<file path="src/rtl/alu_operand_stage.sv">
// Operand and flag stage around the 8-bit adder: A/B operand registers
// loaded from the shared bus, add/subtract through one adder, a result
// bus driver and carry/zero flags for the sequencer's conditional jumps.
module alu_operand_stage #(
    parameter int WIDTH = 8
) (
    input  logic             clk,
    input  logic             clr,
    input  logic [WIDTH-1:0] bus_in,
    input  logic             ai,
    input  logic             bi,
    input  logic             su,
    input  logic             ac,
    input  logic             eo,
    input  logic             ao,
    input  logic             fi,
    output logic [WIDTH-1:0] bus_out,
    output logic             bus_oe,
    output logic             bus_conflict,
    output logic [WIDTH-1:0] a_val,
    output logic [WIDTH-1:0] b_val,
    output logic             carry_flag,
    output logic             zero_flag
);

    logic [WIDTH-1:0] a_q, a_d;
    logic [WIDTH-1:0] b_q, b_d;
    logic             cf_q, cf_d;
    logic             zf_q, zf_d;

    logic [WIDTH-1:0] operand2;
    logic             carry_in;
    logic [WIDTH:0]   add_full;
    logic [WIDTH-1:0] sum;
    logic             cout;

    // Adder: subtract is A + ~B + 1, so cout=1 means no borrow (A >= B).
    always_comb begin
        operand2 = su ? ~b_q : b_q;
        carry_in = su ? 1'b1 : (ac & cf_q);
        add_full = {1'b0, a_q} + {1'b0, operand2} + {{WIDTH{1'b0}}, carry_in};
        sum      = add_full[WIDTH-1:0];
        cout     = add_full[WIDTH];
    end

    // Bus driver: result has priority over A when both are requested.
    always_comb begin
        bus_oe       = eo | ao;
        bus_conflict = eo & ao;
        if (eo) begin
            bus_out = sum;
        end else if (ao) begin
            bus_out = a_q;
        end else begin
            bus_out = '0;
        end
    end

    // Next-state: flags sample the pre-edge adder, so a same-cycle load
    // of A/B only affects the result from the following cycle.
    always_comb begin
        a_d  = a_q;
        b_d  = b_q;
        cf_d = cf_q;
        zf_d = zf_q;
        if (ai) begin
            a_d = bus_in;
        end
        if (bi) begin
            b_d = bus_in;
        end
        if (fi) begin
            cf_d = cout;
            zf_d = (sum == '0);
        end
    end

    // State registers with synchronous clear overriding every strobe.
    always_ff @(posedge clk) begin
        if (clr) begin
            a_q  <= '0;
            b_q  <= '0;
            cf_q <= 1'b0;
            zf_q <= 1'b0;
        end else begin
            a_q  <= a_d;
            b_q  <= b_d;
            cf_q <= cf_d;
            zf_q <= zf_d;
        end
    end

    assign a_val      = a_q;
    assign b_val      = b_q;
    assign carry_flag = cf_q;
    assign zero_flag  = zf_q;

endmodule

</file>
<file path="config.mk">
export PLATFORM = ihp-sg13g2
export DESIGN_NAME = alu_operand_stage
export DESIGN_NICKNAME = d
export VERILOG_FILES = /design/src/rtl/alu_operand_stage.sv
export SDC_FILE = /design/constraint.sdc
export NUM_CORES = 1
export LEC_CHECK = 0
export BUFFER_PORTS_ARGS = -buffer_cell sg13g2_buf_2
export CAP_MARGIN = 20
export CORE_MARGIN = 24
export CORE_UTILIZATION = 45
export CTS_CLUSTER_DIAMETER = 50
export DETAILED_ROUTE_END_ITERATION = 6
export PLACE_DENSITY = 0.78
export SKIP_LAST_GASP = 1
export SYNTH_ARGS = -nofsm -noshare
export SYNTH_HDL_FRONTEND = slang
export SYNTH_SLANG_ARGS = --single-unit
</file>
<file path="constraint.sdc">
create_clock -name clk -period 1.69 [get_ports clk]
set_input_delay 0.2535 -clock clk [delete_from_list [all_inputs] [get_ports clk]]
set_output_delay 0.2535 -clock clk [all_outputs]
set_load 0.05 [all_outputs]
</file>
==> results.md, run 1 <==
* Final Routed Wirelength at between 7000 and 8000 microns
* Clock skew at 0.00295 ns
* Total GRT Usage at slightly above 6%
* Die area at approximately 0.018 sq mm
* CTS Buffer Depth at 2
* Clk root buf: buf_4
* Inserted Diodes at 0
* Reg-to-Reg Start: b_val[0]$_SDFFE_PP0P_
* Netlist cell types at 37
* CP endpoint kind: primary output
* Synth Instances at 247
* Synth top area share at 26.7%
* CTS Buf Count at 5
* Reg clk slew, reported paths at about 0.040 ns
* FF+latch count, synth at 18
* Final Non-Filler Cells at 380
* Metal4 wire len at 147 microns
* Max-cap viol count at 0
* Kind of start point of the critical path: flop
* CTS Hold Buffers Added at 0
* Hold path start: bus_in[5]
* DR WL/cell at 20.0 microns
* Post-route minimum period at approximately 2.0 ns
* Synth Flop Type: dfrbpq_1
* Reg-to-reg critical path endpoint: zero_flag$_SDFFE_PP0P_
* Total gr overflow at 0
* Clock sinks at 18
* Synthesized area at between 0.003 and 0.004 sq mm
* Post-route ant nets at 0
* Initial antenna violation count at 0
* Layout Nets at 396
* Slew Limit Headroom at 90.2%
* Vias at between 2000 and 2500
* Unrepaired setup endpoints after global routing: yes
* Worst hold stages at 3
* Pins over their fanout limit at 0
* Top post-synthesis cells by area: dfrbpq_1 (27%), xnor2_1 (5.7%), a21oi_1 (5.5%), a21o_1 (5.4%), nand2b_1 (4.9%)
* Drt drc at 0
* Horiz. Die Dim at 134 microns
* Reg-to-reg setup timing slack at -0.24 ns
* Cell Rows at 22
* Share of cells above drive strength 1 at between 20% and 30%
* Fmax at slightly below 500 MHz
* Worst Path Max Fanout at 6
* Final period util at 121%
* Placed Area at roughly 0.0041 sq mm
* Worst hold endpoint: a_val[5]$_SDFFE_PP0P_
* Worst slew pin tran at ~0.25 ns
* Placer Congestion at just over 0.5
* CTS tree: done
* DR iter-0 viols at 113
* Clock latency on the worst-skew pair at approximately 0.19 ns
* Pwr dens at a little over 300 mW/mm^2
* DR pass1 iterations at 4
* Dpl cells at around 350
* Die Y at between 100 and 150 microns
* H-tree depth at 2
* HP Class: in2reg
* Peak VDD IR at between 0.005 and 0.006 V
* First-pass GRT wire length at 12600 microns
* Leakage Power at around 190 nW
* Area Overhead vs Synth at 33.3%
* Status: finished with violations
* Metal2 wire length at 4140 microns
* WHS at ~0.24 ns
* Largest net degree at the start of global routing at 9
* Port Buffer Count at 44
* R2R depth at 15
* Mean Syn Cell Area at around 13 sq um
* Starting Density at roughly 47%
* Final Setup Violations at 6
* Fin area at 0.00440 sq mm
* Pre-CTS setup slack at -0.226 ns
* IO Count at 45
* Fin worst setup slack at -0.360 ns
* Placeable Area at about 0.0071 sq mm
* Crit path kind: reg2out
* Failing checks: setup timing
* Vias/cell at between 5 and 6
* Sequential cell area fraction in the yosys report at about a quarter
* Critical path arrival at ~1.8 ns
* Final Max Tran Viols at 0
* Yosys Warn Count at 1
* Area leader, netlist: dfrbpq_1
* Routed wl Metal3 at roughly 3300 microns
* Tapcells at 0
* Final Hold Fails at 0
* Vias in the first global route at 2100
* Post-DP HPWL at between 6000 and 7000 microns
* Worst Path Required at about 1.4 ns
[what timing repair did]
item,CTS,global route
gates resized for setup,11,9
setup buffers,16,7
pin swaps,15,14
setup endpoints to repair,7,9
[worst max-delay path by stage]
stage                                      from          to  cells past startpoint
after floorplan           a_val[2]$_SDFFE_PP0P_  bus_out[6]                     10
after global placement                       su  bus_out[7]                     11
after detailed placement                     su  bus_out[7]                     11
after CTS                 b_val[0]$_SDFFE_PP0P_  bus_out[7]                     12
after global routing      b_val[0]$_SDFFE_PP0P_  bus_out[6]                     10
final                     b_val[0]$_SDFFE_PP0P_  bus_out[7]                     12
[through the flow]
step                total power (W)  util (%)  TNS (ns)
global placement            0.00105      57.4    -0.928
CTS                         0.00132      61.1     -1.72
finish                      0.00133      62.0     -1.79
global route                0.00140      62.0     -3.09
detailed placement          0.00106      57.4     -1.15
floorplan                  0.000940         -     -1.13
[state kept, by name (all words and copies together) (netlist names)]
register and flops:
a_val 8, b_val 8, carry_flag 1, zero_flag 1
[placed cells by master (no fill, tap or decap), drive strengths merged]
master	n
tiehi	18
a21o	15
o21ai	14
xnor2	13
nand2	22
or4	1
or2	3
a21oi	22
nor4	2
inv	12
buf	133
nor2b	4
mux2	7
nand3b	2
a22oi	12
nand3	10
xor2	10
nand2b	19
nand4	3
or3	2
and2	10
nor2	14
nor3	8
dfrbpq	18
a221oi	5
and4	1
[worst max-delay path, stage by stage (launching register included)]
cell and delay (ns):
dfrbpq_2 0.22, buf_1 0.09, a22oi_1 0.09, or2_1 0.13
a22oi_1 0.09, a22oi_1 0.17, a21oi_2 0.13, buf_2 0.10
nand4_1 0.10, and4_1 0.13, xnor2_1 0.11, mux2_2 0.15
buf_8 0.09
[power by group]
part | switching, W | total [W] | internal, W
clock | 0.000109 | 0.000228 | 0.000119
combinational | 0.000263 | 0.000483 | 0.000220
sequential | 0.0000189 | 0.000621 | 0.000602
[final cells by class]
class / instances / area [sq um]
inverter: 10 / 58.1
clock inverter: 2 / 10.9
clock buffer: 6 / 79.8
timing repair buffer: 127 / 1110
tie: 18 / 131
sequential: 18 / 889
fill: 407 / 2700
multi-input combinational: 199 / 2120
[kinds of logic (layout without fill, tap and decap cells)]
group                  count (synthesis)  count (layout)  synth area share (%)
flip-flops                            18              18                  26.7
AO/OA/AOI/OAI                         68              68                  22.2
AND/OR/NAND/NOR                      101             101                  27.4
XOR/XNOR                              23              23                  10.1
other                                  1              18                 0.220
buffers and inverters                 29             145                  9.56
multiplexers                           7               7                  3.90
[Yosys cell counts (2+ instances only)]
library cell	n
a21o_1	14
a21oi_1	20
a21oi_2	2
a221oi_1	5
a22oi_1	12
and2_1	9
buf_1	11
buf_4	2
buf_8	4
dfrbpq_1	18
inv_1	8
inv_2	2
mux2_1	6
nand2_1	22
nand2b_1	18
nand3_1	10
nand3b_1	2
nand4_1	3
nor2_1	14
nor2b_1	4
nor3_1	8
o21ai_1	14
or2_1	3
or3_1	2
xnor2_1	13
xor2_1	10
[routing by layer]
metal   global-route usage [%]  up-vias  share of wire, %
Metal5                       0        -             0.092
Metal4                   0.182        2               1.9
Metal3                    9.53       36                44
Metal2                    15.1      924                54
Metal1                       -     1116                 -
Note: power is estimated with default switching activity, not from simulation.
==> inputs of run 2 (changes only) <==
Settings changed: CORE_MARGIN 24 to 22, PLACE_DENSITY 0.78 to unset, PLACE_DENSITY_LB_ADDON set to 0.2.
==> run 2 against run 1 <==
Effect of this change:
- power decreased by 0.80%
- clock power fell by 6%
- largest cell class unchanged
- the flow still finishes with violations (setup timing)
- die area fell by 5.9%
- critical path depth is 1 higher
- critical path type unchanged
- core utilization increased by 0.38 points
- sequential share of layout area shrank 0.12 points
==> results.md, run 2 (synthesized netlist as in run 1, its figures left out) <==
* Clk pwr share at 16.2%
* Vias/cell at 5.25
* Clk root buf: buf_4
* Kind of start point of the critical path: flop
* Starting Density at around 47%
* Final Hold Fails at 0
* Die area at roughly 0.017 sq mm
* Most common cell after layout, fill and taps aside: buf_1
* Horiz. Die Dim at roughly 130 microns
* CTS tree: done
* Gate power share at 37.0%
* Reg clk slew, reported paths at approximately 0.040 ns
* Unrepaired setup endpoints after global routing: yes
* Worst hold endpoint: b_val[6]$_SDFFE_PP0P_
* Total gr overflow at 0
* Die Y at around 130 microns
* Failing checks: setup timing
* CTS Buf Count at 5
* Clock latency on the worst-skew pair at 0.18 ns
* DR WL/cell at roughly 19 microns
* Clock sinks at 18
* Vias in the first global route at between 2000 and 2500
* Placer Congestion at approximately 0.53
* R2R depth at 13
* Fmax at ~500 MHz
* Switching share of total power at 28.5%
* Inserted Diodes at 0
* Final period util at 119%
* Net Sw Power at 0.000377 W
* Post-DP HPWL at between 5000 and 6000 microns
* Worst hold stages at 3
* Clock skew at 0.00284 ns
* Metal4 wire len at ~75 microns
* Max-cap viol count at 0
* Post-route ant nets at 0
* Slew Limit Headroom at around 91%
* Int Pwr at 0.000944 W
* Placeable Area at between 0.007 and 0.008 sq mm
* Final Routed Wirelength at ~7300 microns
* Routed wl Metal3 at approximately 3100 microns
* Metal2 wire length at around 4000 microns
* Pins over their fanout limit at 0
* Largest net degree at the start of global routing at 9
* Share of cells above drive strength 1 at 22.9%
* DR pass1 iterations at 4
* Hold path start: bus_in[6]
* Reg power frac at ~47%
* First-pass GRT wire length at about 12000 microns
* Post-route minimum period at 2.00 ns
* Fin worst setup slack at -0.315 ns
* Pwr dens at roughly 300 mW/mm^2
* Worst slew pin tran at ~0.23 ns
* CTS Hold Buffers Added at 0
* Most frequent cells in the layout: buf_1 (67), buf_2 (47), nand2_1 (21)
* Fin area at 0.00443 sq mm
* Initial antenna violation count at 0
* Total GRT Usage at under 10%
* Crit path kind: reg2out
* CP endpoint kind: primary output
* Worst Path Required at ~1.4 ns
* Status: finished with violations
* Area Overhead vs Synth at 34.1%
* Worst Path Max Fanout at 5
* Vias at 1969
* Layout Nets at ~400
* Reg-to-reg setup timing slack at -0.11 ns
* Cell Rows at 22
* Tapcells at 0
* H-tree depth at 2
* Reg-to-reg critical path endpoint: zero_flag$_SDFFE_PP0P_
* Power after layout at between 0.001 and 0.0015 W
* Placed Area at just over 0.004 sq mm
* Reg-to-Reg Start: b_val[0]$_SDFFE_PP0P_
* Drt drc at 0
* IO Count at 45
* Leakage Power at ~190 nW
* DR iter-0 viols at between 50 and 60
* Final Setup Violations at 7
* Final Max Tran Viols at 0
* Port Buffer Count at 44
* CTS Buffer Depth at 2
* Peak VDD IR at approximately 0.005 V
* Critical path arrival at around 1.8 ns
* HP Class: in2reg
* Fillcell total at ~430
## run 2: worst max path at each step
stage | from | end | slack, ns
final | b_val[0]$_SDFFE_PP0P_ | bus_out[6] | -0.31
after detailed placement | su | zero_flag$_SDFFE_PP0P_ | -0.25
after global placement | su | bus_out[6] | -0.21
after CTS | b_val[0]$_SDFFE_PP0P_ | bus_out[6] | -0.30
after global routing | b_val[0]$_SDFFE_PP0P_ | bus_out[4] | -0.47
after floorplan | a_val[2]$_SDFFE_PP0P_ | bus_out[6] | -0.40
## run 2: power by group through the flow
stage / logic, W / clock network, W / registers [W]
2_1_floorplan: 0.000285 / 0 / 0.000655
3_3_place_gp: 0.000428 / 0 / 0.000624
3_5_place_dp: 0.000433 / 0 / 0.000624
4_1_cts: 0.000471 / 0.000220 / 0.000618
5_1_grt: 0.000532 / 0.000238 / 0.000620
6_report: 0.000489 / 0.000214 / 0.000618
## run 2: area by class of cell
type	count	area (sq um)	area share (%)
Inverter	10	58.1	1.31
Clock inverter	2	10.9	0.246
Tie cell	18	131	2.95
Multi-Input combinational cell	199	2150	48.6
Clock buffer	6	79.8	1.80
Timing Repair Buffer	122	1110	25.0
Sequential cell	18	889	20.1
## run 2: repair_timing
action                     4_1_cts  5_1_grt
setup buffers                   11        6
pin swaps                       15       23
gates resized for setup         15       14
gates cloned                     0        0
setup endpoints to repair        7        9
## run 2: metal layers
layer | GRT usage, % | up-vias | part of all wire, %
Metal1 | - | 1103 | -
Metal2 | 15.4 | 849 | 56
Metal3 | 9.55 | 17 | 43
Metal4 | 0 | 0 | 1.0
Metal5 | 0 | - | 0
## run 2: metrics by stage
stage          worst slack (ns)  hold slack (ns)  util (%)  setup TNS (ns)  std cells
2_1_floorplan            -0.395            0.359         -           -1.13        264
3_3_place_gp             -0.213            0.287      57.7           -1.21        357
3_5_place_dp             -0.247            0.288      57.7           -1.40        357
4_1_cts                  -0.296            0.237      61.3           -1.72        376
5_1_grt                  -0.466            0.238      62.4           -2.78        375
6_report                 -0.315            0.241      62.4           -1.58        375
## run 2: worst max-delay path: stages, from the launching register on
cell and delay [ns]:
dfrbpq_2 0.21, buf_2 0.09, buf_1 0.07, nor2_1 0.05
or2_1 0.11, a22oi_1 0.08, a22oi_1 0.10, buf_2 0.11
a21oi_2 0.09, buf_2 0.12, a22oi_1 0.07, or4_1 0.22
o21ai_1 0.10, buf_4 0.15
==> inputs of run 3 (changes only) <==
Settings changed: BUFFER_PORTS_ARGS -buffer_cell sg13g2_buf_2 to unset, DONT_BUFFER_PORTS set to 1.
Clock period 1.69 ns to 1.7 ns, I/O delays scaled along.
==> run 3 against run 2 <==
Effect of this change:
- critical path depth fell by 3
- power shrank 6.2%
- largest cell class unchanged
- worst setup slack improved by 0.041 ns
- the flow still finishes with violations (setup timing)
- sequential power fell by 0.6%
- routed wire length down 0.65%
- first-iteration DRC count rose by 48%
- via count decreased by 3.6%
- critical endpoint unchanged
==> results.md, run 3 (synthesized netlist as in run 1, its figures left out) <==
* Horiz. Die Dim at roughly 130 microns
* Fillcell total at between 400 and 500
* Total gr overflow at 0
* Post-DP HPWL at about 5600 microns
* Int Pwr at between 0.0008 and 0.0009 W
* Inserted Diodes at 0
* First-pass GRT wire length at 11500 microns
* Pre-CTS setup slack at -0.105 ns
* Tapcells at 0
* Pins over their fanout limit at 0
* Reg clk slew, reported paths at 0.04 ns
* Post-route ant nets at 0
* Kind of start point of the critical path: flop
* Vias at between 1500 and 2000
* Crit path top cell by count: o21ai_1
* Reg power frac at 49.6%
* Final Max Tran Viols at 0
* Worst Path Required at 1.44 ns
* Worst Path Max Fanout at 5
* Clock latency on the worst-skew pair at approximately 0.19 ns
* Placeable Area at just over 0.007 sq mm
* Reg-to-Reg Start: a_val[2]$_SDFFE_PP0P_
* Critical path arrival at roughly 1.7 ns
* Final Routed Wirelength at between 7000 and 8000 microns
* Gate power share at between 30% and 40%
* Clock skew at 0.00364 ns
* CTS Hold Buffers Added at 0
* Area Overhead vs Synth at 19.5%
* Cell Rows at 22
* Share of cells above drive strength 1 at 12.5%
* Fin worst setup slack at -0.274 ns
* Crit path kind: reg2out
* Final period util at 116%
* Initial antenna violation count at 0
* DR iter-0 viols at 80
* Final Setup Violations at 7
* Die Y at about 130 microns
* Switching share of total power at 28.5%
* Worst path cell trace: mux2_1, nand2b_1, o21ai_1, o21ai_1, buf_2, a22oi_1, a22oi_1, or4_1, o21ai_1, buf_8
* Placer Congestion at roughly 0.53
* Failing checks: setup timing
* CTS Buffer Depth at 2
* Clock sinks at 18
* Net Sw Power at about 0.00035 W
* CTS tree: done
* Reg-to-reg setup timing slack at -0.13 ns
* Unrepaired setup endpoints after global routing: yes
* Pwr dens at between 300 and 400 mW/mm^2
* Register area at just under 900 sq um
* Drt drc at 0
* DR pass1 iterations at 4
* Slew Limit Headroom at between 80 and 90%
* Final Hold Fails at 0
* CTS Buf Count at 5
* Status: finished with violations
* Multi-input gate area at between 0.002 and 0.0025 sq mm
* Clk pwr share at approximately 18%
* Worst hold stages at 1
* Max-cap viol count at 0
* HP Class: in2reg
* Post-route minimum period at roughly 2 ns
* Hold path start: clr
* Port Buffer Count at 0
* Reg-to-reg critical path endpoint: zero_flag$_SDFFE_PP0P_
* CP endpoint kind: primary output
* Leakage Power at 214 nW
* Largest stage delay, worst path at approximately 0.21 ns
* Starting Density at around 47%
* Vias in the first global route at around 1900
* Largest net degree at the start of global routing at 31
* Clk root buf: buf_4
* R2R depth at 13
* Most frequent cells in the layout: buf_1 (64), nand2_1 (21), nand2b_1 (18), a21oi_1 (18), tiehi (18)
* H-tree depth at 2
* Peak VDD IR at just under 0.005 V
* Total GRT Usage at 5.86%
* Most common cell after layout, fill and taps aside: buf_1
* Power after layout at 0.00124 W
* Worst slew pin tran at approximately 0.32 ns
* Worst hold endpoint: b_val[0]$_SDFFE_PP0P_
* WHS at about 0.12 ns
* Fmax at a little over 500 MHz
* CP max stage cell: dfrbpq_2
* IO Count at between 40 and 50
* Die area at around 0.017 sq mm
* Layout Nets at roughly 340
* Vias/cell at around 5.8
* DR WL/cell at 22.0 microns
==> run 3: metal layers <==
metal	track usage (%)	routed length, microns	vias up
Metal1	-	-	1006
Metal2	15.2	3920	860
Metal3	8.99	3140	32
Metal4	0	146	0
Metal5	0	0	-
==> run 3: power groups by stage <==
stage | Sequential, W | Combinational, W | Clock [W]
2_1_floorplan | 0.000651 | 0.000283 | 0
3_3_place_gp | 0.000621 | 0.000376 | 0
3_5_place_dp | 0.000621 | 0.000380 | 0
4_1_cts | 0.000615 | 0.000392 | 0.000227
5_1_grt | 0.000617 | 0.000437 | 0.000247
6_report | 0.000614 | 0.000403 | 0.000222
==> run 3: worst max path at each step <==
stage	startpoint	endpoint	slack, ns	cells past startpoint
floorplan	a_val[2]$_SDFFE_PP0P_	bus_out[6]	-0.39	10
global placement	su	bus_out[7]	-0.05	9
detailed placement	su	bus_out[6]	-0.10	10
CTS	b_val[0]$_SDFFE_PP0P_	bus_out[6]	-0.26	10
global route	a_val[2]$_SDFFE_PP0P_	bus_out[7]	-0.39	10
finish	b_val[0]$_SDFFE_PP0P_	bus_out[6]	-0.27	10
==> run 3: worst max-delay path: cells and delay by family, from the launching register on <==
kind	cells	cell delay [ns]
compound gates	5	0.59
buf+inv	2	0.24
mux	1	0.18
flops	1	0.21
simple gates	2	0.31
==> run 3: timing repair <==
action / 4_1_cts / 5_1_grt
pin swaps: 23 / 15
gates resized for setup: 2 / 13
endpoints found under the setup margin: 7 / 10
setup buffers: 22 / 5
==> run 3: through the flow <==
step                      instance area, sq um  std cells  utilization, %  TNS (ns)
after floorplan                           3450        264               -     -1.09
after global placement                    3680        305            51.8    -0.126
after detailed placement                  3680        305            51.8    -0.246
after CTS                                 3900        330            54.9     -1.48
after global routing                      3950        327            55.6     -2.41
final                                     3950        327            55.6     -1.39
==> run 3: layout make-up <==
cell class | count | share of cell area, %
clock buffer | 6 | 2.02
clock inverter | 2 | 0.276
inverter | 10 | 1.52
multi-input combinational | 199 | 54.4
sequential | 18 | 22.5
tie | 18 | 3.31
timing repair buffer | 74 | 15.9
